[src/rtl/uart_pkg.sv]
// ----------------------------------------------------------------------------
// uart_pkg
//   Shared UART definitions. Both the receiver (uart_rx_mix) and the UartTX
//   block import this package.
//   - uart_state_e : frame state encoding IDLE=0, START=1, DATA=2, STOP=3
//   - uart_div()   : clocks per bit, CLK_HZ/BAUD with integer division
// ----------------------------------------------------------------------------
package uart_pkg;

    typedef enum logic [1:0] {
        IDLE  = 2'd0,
        START = 2'd1,
        DATA  = 2'd2,
        STOP  = 2'd3
    } uart_state_e;

    function automatic int unsigned uart_div(input int unsigned clk_hz,
                                             input int unsigned baud);
        return clk_hz / baud;
    endfunction

endpackage

[src/rtl/uart_rx_mix_if.sv]
// ----------------------------------------------------------------------------
// uart_rx_mix_if
//   Byte handshake between the UART receiver and the MIX input device.
//   - data  : received byte, meaningful only while valid=1
//   - valid : byte available, held until accepted
//   - ack   : consumer takes the byte on a cycle with valid=1
//   Modports: master = receiver side, slave = consumer side.
// ----------------------------------------------------------------------------
interface uart_rx_mix_if;
    logic [7:0] data;
    logic       valid;
    logic       ack;

    modport master (output data, output valid, input ack);
    modport slave  (input data, input valid, output ack);
endinterface

[src/rtl/uart_rx_fifo.sv]
// ----------------------------------------------------------------------------
// uart_rx_fifo
//   Small synchronous byte FIFO for the UART receiver.
//   Ports:
//     clk, reset : clock, asynchronous active-low reset (empties the FIFO)
//     push_i     : write din_i (ignored when full, unless pop_i in the same cycle)
//     din_i      : byte to write
//     pop_i      : remove the head entry (ignored when empty)
//     dout_o     : head entry
//     full_o     : DEPTH entries held
//     empty_o    : no entries held
//   DEPTH must be a power of two (>=2) so the pointers wrap naturally.
// ----------------------------------------------------------------------------
module uart_rx_fifo #(
    parameter int unsigned DEPTH = 4
) (
    input  logic       clk,
    input  logic       reset,
    input  logic       push_i,
    input  logic [7:0] din_i,
    input  logic       pop_i,
    output logic [7:0] dout_o,
    output logic       full_o,
    output logic       empty_o
);

    localparam int unsigned     PTR_W   = (DEPTH > 1) ? $clog2(DEPTH) : 1;
    localparam logic [PTR_W:0]  DEPTH_C = (PTR_W + 1)'(DEPTH);
    localparam logic [PTR_W:0]  CNT_ONE = (PTR_W + 1)'(1);
    localparam logic [PTR_W-1:0] PTR_ONE = PTR_W'(1);

    logic [7:0]       mem_q [DEPTH];
    logic [PTR_W-1:0] wr_ptr_q;
    logic [PTR_W-1:0] rd_ptr_q;
    logic [PTR_W:0]   count_q;
    logic             do_push;
    logic             do_pop;

    assign full_o  = (count_q == DEPTH_C);
    assign empty_o = (count_q == '0);
    assign dout_o  = mem_q[rd_ptr_q];

    assign do_pop  = pop_i && !empty_o;
    // A full FIFO still accepts a write when the head leaves in the same cycle.
    assign do_push = push_i && (!full_o || do_pop);

    always_ff @(posedge clk or negedge reset) begin
        if (!reset) begin
            wr_ptr_q <= '0;
            rd_ptr_q <= '0;
            count_q  <= '0;
            for (int i = 0; i < int'(DEPTH); i++) begin
                mem_q[i] <= '0;
            end
        end else begin
            if (do_push) begin
                mem_q[wr_ptr_q] <= din_i;
                wr_ptr_q        <= wr_ptr_q + PTR_ONE;
            end
            if (do_pop) begin
                rd_ptr_q <= rd_ptr_q + PTR_ONE;
            end
            case ({do_push, do_pop})
                2'b10:   count_q <= count_q + CNT_ONE;
                2'b01:   count_q <= count_q - CNT_ONE;
                default: count_q <= count_q;
            endcase
        end
    end

endmodule

[src/rtl/uart_rx_mix.sv]
// ----------------------------------------------------------------------------
// uart_rx_mix
//   8N1 serial receiver (LSB first) feeding the MIX input device.
//   Ports:
//     clk       : system clock, rising edge
//     reset     : asynchronous active-low reset
//     rx        : serial line, idle high, asynchronous to clk
//     byte_if   : uart_rx_mix_if.master -- data / valid / ack handshake
//     frame_err : one-cycle pulse, stop bit sampled low
//     overrun   : one-cycle pulse, completed byte dropped (no storage free)
//     busy      : high while a frame is in progress
//   Build option: define UART_RX_FIFO_EN to buffer bytes in a FIFO_DEPTH-entry
//   FIFO (uart_rx_fifo); otherwise a single holding register is used.
// ----------------------------------------------------------------------------
module uart_rx_mix
    import uart_pkg::*;
#(
    parameter int unsigned CLK_HZ     = 12_000_000,
    parameter int unsigned BAUD       = 115200,
    parameter int unsigned FIFO_DEPTH = 4
) (
    input  logic           clk,
    input  logic           reset,
    input  logic           rx,
    uart_rx_mix_if.master  byte_if,
    output logic           frame_err,
    output logic           overrun,
    output logic           busy
);

    localparam int unsigned      DIV       = uart_div(CLK_HZ, BAUD);
    localparam int unsigned      CNT_W     = $clog2(DIV);
    localparam logic [CNT_W-1:0] HALF_LAST = CNT_W'(DIV / 2 - 1);
    localparam logic [CNT_W-1:0] BIT_LAST  = CNT_W'(DIV - 1);
    localparam logic [CNT_W-1:0] CNT_ONE   = CNT_W'(1);

    // ---- rx synchronizer: two flops, preset to the idle level ----
    logic rx_meta_q;
    logic rxs_q;

    always_ff @(posedge clk or negedge reset) begin
        if (!reset) begin
            rx_meta_q <= 1'b1;
            rxs_q     <= 1'b1;
        end else begin
            rx_meta_q <= rx;
            rxs_q     <= rx_meta_q;
        end
    end

    // ---- frame FSM: bit timing, shift register, busy / frame_err ----
    uart_state_e      state_q;
    logic [CNT_W-1:0] cnt_q;
    logic [2:0]       bitn_q;
    logic [7:0]       shreg_q;
    logic             busy_q;
    logic             frame_err_q;
    logic             byte_done;

    // Good stop bit this cycle: shreg_q already holds the complete byte.
    assign byte_done = (state_q == STOP) && (cnt_q == BIT_LAST) && rxs_q;

    always_ff @(posedge clk or negedge reset) begin
        if (!reset) begin
            state_q     <= IDLE;
            cnt_q       <= '0;
            bitn_q      <= '0;
            shreg_q     <= '0;
            busy_q      <= 1'b0;
            frame_err_q <= 1'b0;
        end else begin
            frame_err_q <= 1'b0;
            case (state_q)
                IDLE: begin
                    if (!rxs_q) begin
                        state_q <= START;
                        cnt_q   <= '0;
                        busy_q  <= 1'b1;
                    end
                end
                START: begin
                    if (cnt_q == HALF_LAST) begin
                        cnt_q <= '0;
                        if (rxs_q) begin
                            // Line back high at mid start bit: a glitch, not a frame.
                            state_q <= IDLE;
                            busy_q  <= 1'b0;
                        end else begin
                            state_q <= DATA;
                            bitn_q  <= '0;
                        end
                    end else begin
                        cnt_q <= cnt_q + CNT_ONE;
                    end
                end
                DATA: begin
                    if (cnt_q == BIT_LAST) begin
                        cnt_q   <= '0;
                        shreg_q <= {rxs_q, shreg_q[7:1]};
                        bitn_q  <= bitn_q + 3'd1;
                        if (bitn_q == 3'd7) begin
                            state_q <= STOP;
                        end
                    end else begin
                        cnt_q <= cnt_q + CNT_ONE;
                    end
                end
                STOP: begin
                    if (cnt_q == BIT_LAST) begin
                        // Leave at mid stop bit so a back-to-back start edge is seen.
                        cnt_q       <= '0;
                        state_q     <= IDLE;
                        busy_q      <= 1'b0;
                        frame_err_q <= !rxs_q;
                    end else begin
                        cnt_q <= cnt_q + CNT_ONE;
                    end
                end
                default: begin
                    state_q <= IDLE;
                    busy_q  <= 1'b0;
                end
            endcase
        end
    end

    // ---- byte storage and handshake ----
    logic overrun_q;

`ifdef UART_RX_FIFO_EN
    logic       fifo_full;
    logic       fifo_empty;
    logic       fifo_push;
    logic       fifo_pop;
    logic [7:0] fifo_head;

    assign fifo_pop  = byte_if.ack && !fifo_empty;
    assign fifo_push = byte_done && (!fifo_full || fifo_pop);

    uart_rx_fifo #(
        .DEPTH (FIFO_DEPTH)
    ) u_fifo (
        .clk     (clk),
        .reset   (reset),
        .push_i  (fifo_push),
        .din_i   (shreg_q),
        .pop_i   (fifo_pop),
        .dout_o  (fifo_head),
        .full_o  (fifo_full),
        .empty_o (fifo_empty)
    );

    always_ff @(posedge clk or negedge reset) begin
        if (!reset) begin
            overrun_q <= 1'b0;
        end else begin
            overrun_q <= byte_done && fifo_full && !fifo_pop;
        end
    end

    assign byte_if.data  = fifo_head;
    assign byte_if.valid = !fifo_empty;
`else
    logic [7:0] data_q;
    logic       valid_q;

    always_ff @(posedge clk or negedge reset) begin
        if (!reset) begin
            data_q    <= '0;
            valid_q   <= 1'b0;
            overrun_q <= 1'b0;
        end else begin
            overrun_q <= 1'b0;
            if (byte_done) begin
                // The register is free if empty or being drained this very cycle.
                if (!valid_q || byte_if.ack) begin
                    data_q  <= shreg_q;
                    valid_q <= 1'b1;
                end else begin
                    overrun_q <= 1'b1;
                end
            end else if (valid_q && byte_if.ack) begin
                valid_q <= 1'b0;
            end
        end
    end

    assign byte_if.data  = data_q;
    assign byte_if.valid = valid_q;
`endif

    assign frame_err = frame_err_q;
    assign overrun   = overrun_q;
    assign busy      = busy_q;

endmodule
[src/flat_wrapper.sv]
// flat-port wrapper written by rule: the top's interface ports become plain ports
module uart_rx_mix_flat import uart_pkg::*;
#(
    parameter int unsigned CLK_HZ     = 12_000_000,
    parameter int unsigned BAUD       = 115200,
    parameter int unsigned FIFO_DEPTH = 4
)
  (clk, reset, rx, frame_err, overrun, busy, byte_if_data, byte_if_valid, byte_if_ack);
  uart_rx_mix_if byte_if_i ();
  input  logic clk;
  input  logic reset;
  input  logic rx;
  output logic frame_err;
  output logic overrun;
  output logic busy;
  output wire logic [$bits(byte_if_i.data)-1:0] byte_if_data;
  output wire logic [$bits(byte_if_i.valid)-1:0] byte_if_valid;
  input wire logic [$bits(byte_if_i.ack)-1:0] byte_if_ack;
  assign byte_if_data = byte_if_i.data;
  assign byte_if_valid = byte_if_i.valid;
  assign byte_if_i.ack = byte_if_ack;
  uart_rx_mix #(.CLK_HZ(CLK_HZ), .BAUD(BAUD), .FIFO_DEPTH(FIFO_DEPTH)) u_core (.clk(clk), .reset(reset), .rx(rx), .byte_if(byte_if_i), .frame_err(frame_err), .overrun(overrun), .busy(busy));
endmodule
[config.mk]
export PLATFORM = ihp-sg13g2
export DESIGN_NAME = uart_rx_mix_flat
export DESIGN_NICKNAME = d
export VERILOG_FILES = /design/src/rtl/uart_pkg.sv /design/src/rtl/uart_rx_mix_if.sv /design/src/rtl/uart_rx_fifo.sv /design/src/rtl/uart_rx_mix.sv /design/src/flat_wrapper.sv
export SDC_FILE = /design/constraint.sdc
export NUM_CORES = 1
export LEC_CHECK = 0
export BUFFER_PORTS_ARGS = -buffer_cell sg13g2_buf_2
export CAP_MARGIN = 20
export CELL_PAD_IN_SITES_DETAIL_PLACEMENT = 1
export CELL_PAD_IN_SITES_GLOBAL_PLACEMENT = 1
export CORE_MARGIN = 18
export CORE_UTILIZATION = 46
export DETAILED_ROUTE_END_ITERATION = 7
export PLACE_DENSITY = 0.83
export SYNTH_ARGS = -nofsm -noshare
export SYNTH_HDL_FRONTEND = slang
export SYNTH_SLANG_ARGS = --single-unit
[constraint.sdc]
create_clock -name clk -period 2.2 [get_ports clk]
set_input_delay 0.44 -clock clk [delete_from_list [all_inputs] [get_ports clk]]
set_output_delay 0.44 -clock clk [all_outputs]
set_load 0.01 [all_outputs]
==> results of run 1 <==
logic make-up after synthesis:
group	synth area share
flip-flops	0.5996
AND/OR/NAND/NOR	0.1705
XOR/XNOR	0.01568
AO/OA/AOI/OAI	0.07572
buffers and inverters	0.02090
multiplexers	0.1176
per-stage QoR:
| stage | utilization | hold WS [ns] |
|---|---|---|
| 2_1_floorplan | - | 0.1836 |
| 3_3_place_gp | 0.5050 | 0.1879 |
| 3_5_place_dp | 0.5050 | 0.1905 |
| 4_1_cts | 0.5329 | 0.2010 |
| 5_1_grt | 0.5329 | 0.2024 |
| 6_report | 0.5329 | 0.1980 |
power by group through the flow:
stage                     combinational, uW  sequential [uW]  clock [uW]
final                                   212              989         308
after global routing                    235              998         340
after detailed placement                206              999           0
after floorplan                         159              982           0
after CTS                               210              989         312
after global placement                  194              996           0
worst max-delay path: stages, from the launching register on:
cell and delay, ns:
dfrbpq_1 0.22, nand2b_2 0.19, nor4_2 0.31, nand4_1 0.17, buf_1 0.21, mux2_1 0.19
layout by cell type, fill, tap and decap left out, drive strengths merged:
cell type,netlist,layout
dfrbpq,34,34
inv,4,10
or2,1,1
or4,2,2
buf,4,34
a21o,1,1
and3,2,2
and2,1,1
a22oi,4,4
nand2,9,9
xor2,2,2
nand3,1,1
nand2b,6,6
or3,2,2
nor2,10,10
a21oi,5,5
o21ai,12,12
nand4,5,5
nor4,3,3
xnor2,1,1
mux2,18,18
nor3,6,6
cell type report:
| type | count | area, sq um |
|---|---|---|
| clock buffer | 9 | 130.6 |
| clock inverter | 6 | 32.66 |
| fill | 373 | 2729 |
| inverter | 4 | 21.77 |
| multi-input combinational | 91 | 1054 |
| sequential | 34 | 1666 |
| timing repair buffer | 25 | 208.7 |
per-layer routing:
| metal | up-vias | GRT usage | part of all wire |
|---|---|---|---|
| Metal3 | 18 | 0.07679 | 0.41 |
| Metal1 | 572 | - | - |
| Metal4 | 0 | 0 | 0.021 |
| Metal2 | 520 | 0.1506 | 0.57 |
| Metal5 | - | 0 | 0 |
final timing paths:
check,from,to,slack [ns],cells after the start
worst max-delay path,u_core.cnt_q[3]$_DFFE_PN0P_,u_core.byte_if.data[7]$_DFFE_PN0P_,0.79,5
worst min-delay path,u_core.rx_meta_q$_DFF_PN1_,u_core.rxs_q$_DFF_PN1_,0.20,0
worst max register to register,u_core.cnt_q[3]$_DFFE_PN0P_,u_core.byte_if.data[7]$_DFFE_PN0P_,0.79,5
worst min register to register,u_core.rx_meta_q$_DFF_PN1_,u_core.rxs_q$_DFF_PN1_,0.20,0
max in group asynchronous,reset,u_core.shreg_q[2]$_DFFE_PN0P_,1.26,3
min in group asynchronous,reset,u_core.state_q[1]$_DFFE_PN0P_,0.43,1
state kept, by name, indices dropped and copies added, names as in the netlist:
register,cells
u_core.overrun,1
u_core.shreg_q,8
u_core.bitn_q,3
u_core.frame_err,1
u_core.busy,1
u_core.rx_meta_q,1
u_core.cnt_q,7
u_core.rxs_q,1
u_core.byte_if.data,8
u_core.byte_if.valid,1
u_core.state_q,2
==> run_results.csv, run 1 <==
group,metric,value,unit
place,dp.cells,154,
worst_setup_path,crit_fanout,8,
clock_tree,clock_latency,0.22,ns
synth,yosysSeqAreaShare,0.5996,
sta,finalCritPeriodShare,0.6401,
power_and_ir_drop,p_total,1509,uW
sta,fin_tns_setup,0,ns
die,rows,20,
sta,slew-limit-headroom,0.8517,
final_layout,fin_area,3114,sq um
synth,synthFlopType,"dfrbpq_1",
place,place.gp.congestion,0.4583,
detailed_routing,wl_metal4,95,um
worst_setup_path,crit_type,"reg -> reg",
die,core,5842,sq um
synth,netlist_instances,133,
status,status,"finished clean",
detailed_routing,ant_nets,0,
synth,syn_area,2778,sq um
sta,hold_violations,0,
place,io_buffer_count,15,
sta,skew,0.007628,ns
sta,fmax,710.1,MHz
clock_tree,clock-root-buffer,"buf_4",
die,dieArea,12930,sq um
synth,synth.most_common_cell,"dfrbpq_1",
clock_tree,htree_num_levels,3,
clock_tree,clock_path_buffers,2,
synth,yosys-top-cells-area,"dfrbpq_1 (60%), mux2_1 (12%), o21ai_1 (3.9%)",
synth,yosysTopAreaCell,"dfrbpq_1",
detailed_routing,vias,1110,
global_route,grt_max_degree,9,
global_route,overflow,0,
synth,synth.distinct_cells,27,
sta,min_period,1.408,ns
synth,ys_seq_elements,34,
place,post_dp_cell_area,2950,sq um
global_route,grt_pass1_vias,1220,
clock_tree,cts_resized,0,
place,dp_hpwl,3374,um
power_and_ir_drop,p_int,1177,uW
sta,worst_pin_slew,0.3717,ns
die,n_tap_cell,0,
synth,ys_top_cells_by_count,"dfrbpq_1 (34), mux2_1 (18), o21ai_1 (12), nor2_1 (9), nand2_1 (7)",
worst_setup_path,end_kind,"register",
global_route,antenna_found_initial,0,
power_and_ir_drop,clkPwrFrac,0.204,
detailed_routing,avgViaCountPerCell,6.568,
min_path,hold_class,"reg -> reg",
power_and_ir_drop,p_per_area,484.8,nW/um^2
worst_setup_path,cp.arrival,1.51,ns
die,die_w,113.7,um
clock_tree,cts_tree,"built",
synth,syn_area_per_cell,20.89,sq um
synth,ys_warn_count,1,
worst_setup_path,required,2.30,ns
clock_tree,postCtsSetupRepairBufs,0,
clock_tree,hold_buffers,0,
clock_tree,clkSinkCount,34,
final_layout,final_cells,169,
detailed_routing,wirelength,4591,um
detailed_routing,drc_errors,0,
place,dp_slack,0.8070,ns
power_and_ir_drop,p_comb_frac,0.140,
synth,syn_nets,137,
job,drv_cap,0,
clock_tree,numCtsBuffers,9,
detailed_routing,wl_metal2,2615,um
sta,maxSlewViolCount,0,
detailed_routing,drt_iter0_drc,106,
sta,drv_fanout,0,
synth,synth_top_area_frac,0.5996,
die,die_y,113.7,um
detailed_routing,firstDrtPassIters,4,
die,ioPinCount,16,
power_and_ir_drop,p_sw_frac,0.2199,
power_and_ir_drop,leakage,0.1706,uW
worst_setup_path,start_kind,"register",
final_layout,synthToLayoutAreaGrowth,12.08,%
global_route,grtUsageTotal,0.05456,
detailed_routing,wl_metal3,1880,um
clock_tree,clk_pin_slew_worst_paths,0.04,ns
detailed_routing,wl_per_cell,27.17,um
final_layout,insertedDiodeCount,0,
sta,setup_slack,0.7917,ns
sta,rsz0062_at_grt,"false",
die,initial_core_util,0.4755,
final_layout,drive_gt1_frac,0.1775,
power_and_ir_drop,p_seq_frac,0.655,
sta,setup_viol,0,
final_layout,num-nets-final,169,
power_and_ir_drop,p_sw,332.0,uW
global_route,grt_first_pass_wirelength,7524,um
power_and_ir_drop,ir_drop,7710,uV
Note: power is estimated with default switching activity, not from simulation.
==> run 2: changes to the inputs <==
==> constraint.sdc (replaced) <==
create_clock -name clk -period 1.3 [get_ports clk]
set_input_delay 0.26 -clock clk [delete_from_list [all_inputs] [get_ports clk]]
set_output_delay 0.26 -clock clk [all_outputs]
set_load 0.01 [all_outputs]
==> run_results.csv, run 2 (synthesized netlist as in run 1, its figures left out) <==
group,metric,value,unit
die,core,5842,sq um
final_layout,insertedDiodeCount,0,
clock_tree,clkSinkCount,34,
place,dp_hpwl,3499,um
global_route,use_metal2,0.1563,
global_route,use_metal3,0.08250,
clock_tree,htree_num_levels,3,
global_route,antenna_found_initial,0,
job,drv_cap,0,
worst_setup_path,critPathBufInv,1,
worst_setup_path,end_kind,"register",
detailed_routing,ant_nets,0,
sta,maxSlewViolCount,0,
worst_setup_path,r2r_slack,0.07,ns
sta,min_period,1.230,ns
detailed_routing,drt_iter0_drc,76,
final_layout,final_common_cell,"dfrbpq_1",
global_route,grtUsageTotal,0.05741,
sta,skew,0.008712,ns
sta,fin_tns_setup,0,ns
sta,finalCritPeriodShare,0.9459,
final_layout,synthToLayoutAreaGrowth,13.85,%
global_route,grtUsagemetal4,0,
power_and_ir_drop,ir_drop,9321,uV
clock_tree,clock-root-buffer,"buf_4",
detailed_routing,wl_per_cell,27.83,um
worst_setup_path,critPathTopFamily,"simple AND/OR/NAND/NOR gates",
global_route,grt_max_degree,9,
worst_setup_path,r2r_end,"u_core.shreg_q[5]$_DFFE_PN0P_",
min_path,min_path_cells,2,
sta,slew-limit-headroom,0.8832,
power_and_ir_drop,leakage,0.1633,uW
worst_setup_path,max_stage_delay,0.31,ns
die,die_y,113.7,um
detailed_routing,wirelength,4842,um
sta,fmax,813.2,MHz
final_layout,mostFrequentLayoutCells,"dfrbpq_1 (34), mux2_1 (18), buf_2 (18)",
worst_setup_path,crit_fanout,8,
place,io_buffer_count,15,
sta,worst_pin_slew,0.2930,ns
sta,hold_violations,0,
final_layout,num-nets-final,174,
clock_tree,clock_path_buffers,2,
die,initial_core_util,0.4755,
place,place.gp.congestion,0.4547,
detailed_routing,firstDrtPassIters,4,
worst_setup_path,cp.arrival,1.33,ns
global_route,grt_pass1_vias,1218,
worst_setup_path,crit_type,"reg -> reg",
final_layout,drive_gt1_frac,0.1954,
global_route,top_usage_layer,"Metal2",
worst_setup_path,start_kind,"register",
clock_tree,hold_buffers,0,
global_route,grt_first_pass_wirelength,7869,um
worst_setup_path,reg2regPathDepth,5,
sta,rsz0062_at_grt,"false",
worst_setup_path,slowest_stage,"or4_1",
detailed_routing,avgViaCountPerCell,6.770,
worst_setup_path,required,1.40,ns
die,dieArea,12930,sq um
die,die_w,113.7,um
global_route,overflow,0,
status,status,"finished clean",
sta,drv_fanout,0,
min_path,hold_path_end,"u_core.rx_meta_q$_DFF_PN1_",
clock_tree,clock_latency,0.22,ns
worst_setup_path,cp_cell_sequence,"nand2_2 > or4_1 > nor2_2 > buf_2 > mux2_1",
die,ioPinCount,16,
min_path,hold_class,"in -> reg",
clock_tree,clk_pin_slew_worst_paths,0.04,ns
power_and_ir_drop,p_per_area,822.3,nW/um^2
die,n_tap_cell,0,
detailed_routing,drc_errors,0,
sta,setup_viol,0,
clock_tree,cts_tree,"built",
power_and_ir_drop,p_total,2601,uW
detailed_routing,vias,1178,
worst_setup_path,r2r_start,"u_core.cnt_q[0]$_DFFE_PN0P_",
min_path,worstHoldStart,"rx",
clock_tree,numCtsBuffers,9,
die,rows,20,
-- run 2: worst max-delay path by stage --
stage / start / end / slack (ns) / cells after the start
after global routing: u_core.cnt_q[3]$_DFFE_PN0P_ / u_core.shreg_q[0]$_DFFE_PN0P_ / 0.003 / 5
after detailed placement: u_core.cnt_q[0]$_DFFE_PN0P_ / u_core.byte_if.data[7]$_DFFE_PN0P_ / 0.04 / 5
after floorplan: u_core.cnt_q[3]$_DFFE_PN0P_ / u_core.byte_if.data[0]$_DFFE_PN0P_ / 0.18 / 5
after CTS: u_core.cnt_q[3]$_DFFE_PN0P_ / u_core.byte_if.data[3]$_DFFE_PN0P_ / 0.02 / 5
after global placement: u_core.cnt_q[3]$_DFFE_PN0P_ / u_core.shreg_q[4]$_DFFE_PN0P_ / 0.11 / 5
final: u_core.cnt_q[0]$_DFFE_PN0P_ / u_core.shreg_q[5]$_DFFE_PN0P_ / 0.07 / 5
-- run 2: layer usage --
layer | vias up | wire length [um]
Metal4 | 0 | 186
Metal3 | 39 | 1973
Metal5 | - | 0
Metal2 | 555 | 2681
Metal1 | 584 | -
-- run 2: what timing repair did --
action                                  4_1_cts  5_1_grt
endpoints found under the setup margin        0       18
setup buffers                                 0        4
resized for setup                             0        3
-- run 2: cell type report --
cell class / instances / area, sq um
Clock buffer: 9 / 130.6
Clock inverter: 6 / 32.66
Multi-Input combinational cell: 91 / 1054
Timing Repair Buffer: 30 / 257.6
Sequential cell: 34 / 1666
Fill cell: 387 / 2680
Inverter: 4 / 21.77
-- run 2: through the flow --
step	util	hold slack (ns)	cells	area (sq um)	worst slack [ns]
global placement	0.5068	0.1846	155	2961	0.1133
global route	0.5413	0.1287	174	3163	0.002938
finish	0.5413	0.1488	174	3163	0.07028
floorplan	-	0.1836	133	2778	0.1812
CTS	0.5348	0.1416	170	3124	0.01966
detailed placement	0.5068	0.1848	155	2961	0.04270
-- run 2: where the power goes --
part	internal [uW]	switching (uW)	total, uW
clock network	267	262	530
logic	163	227	390
registers	1580	102	1680
-- run 2: worst register-to-register path, stage delays in order (launching register included) --
cell and delay (ns):
dfrbpq_1 0.23, nand2_2 0.15, or4_1 0.31, nor2_2 0.08, buf_2 0.16, mux2_1 0.19
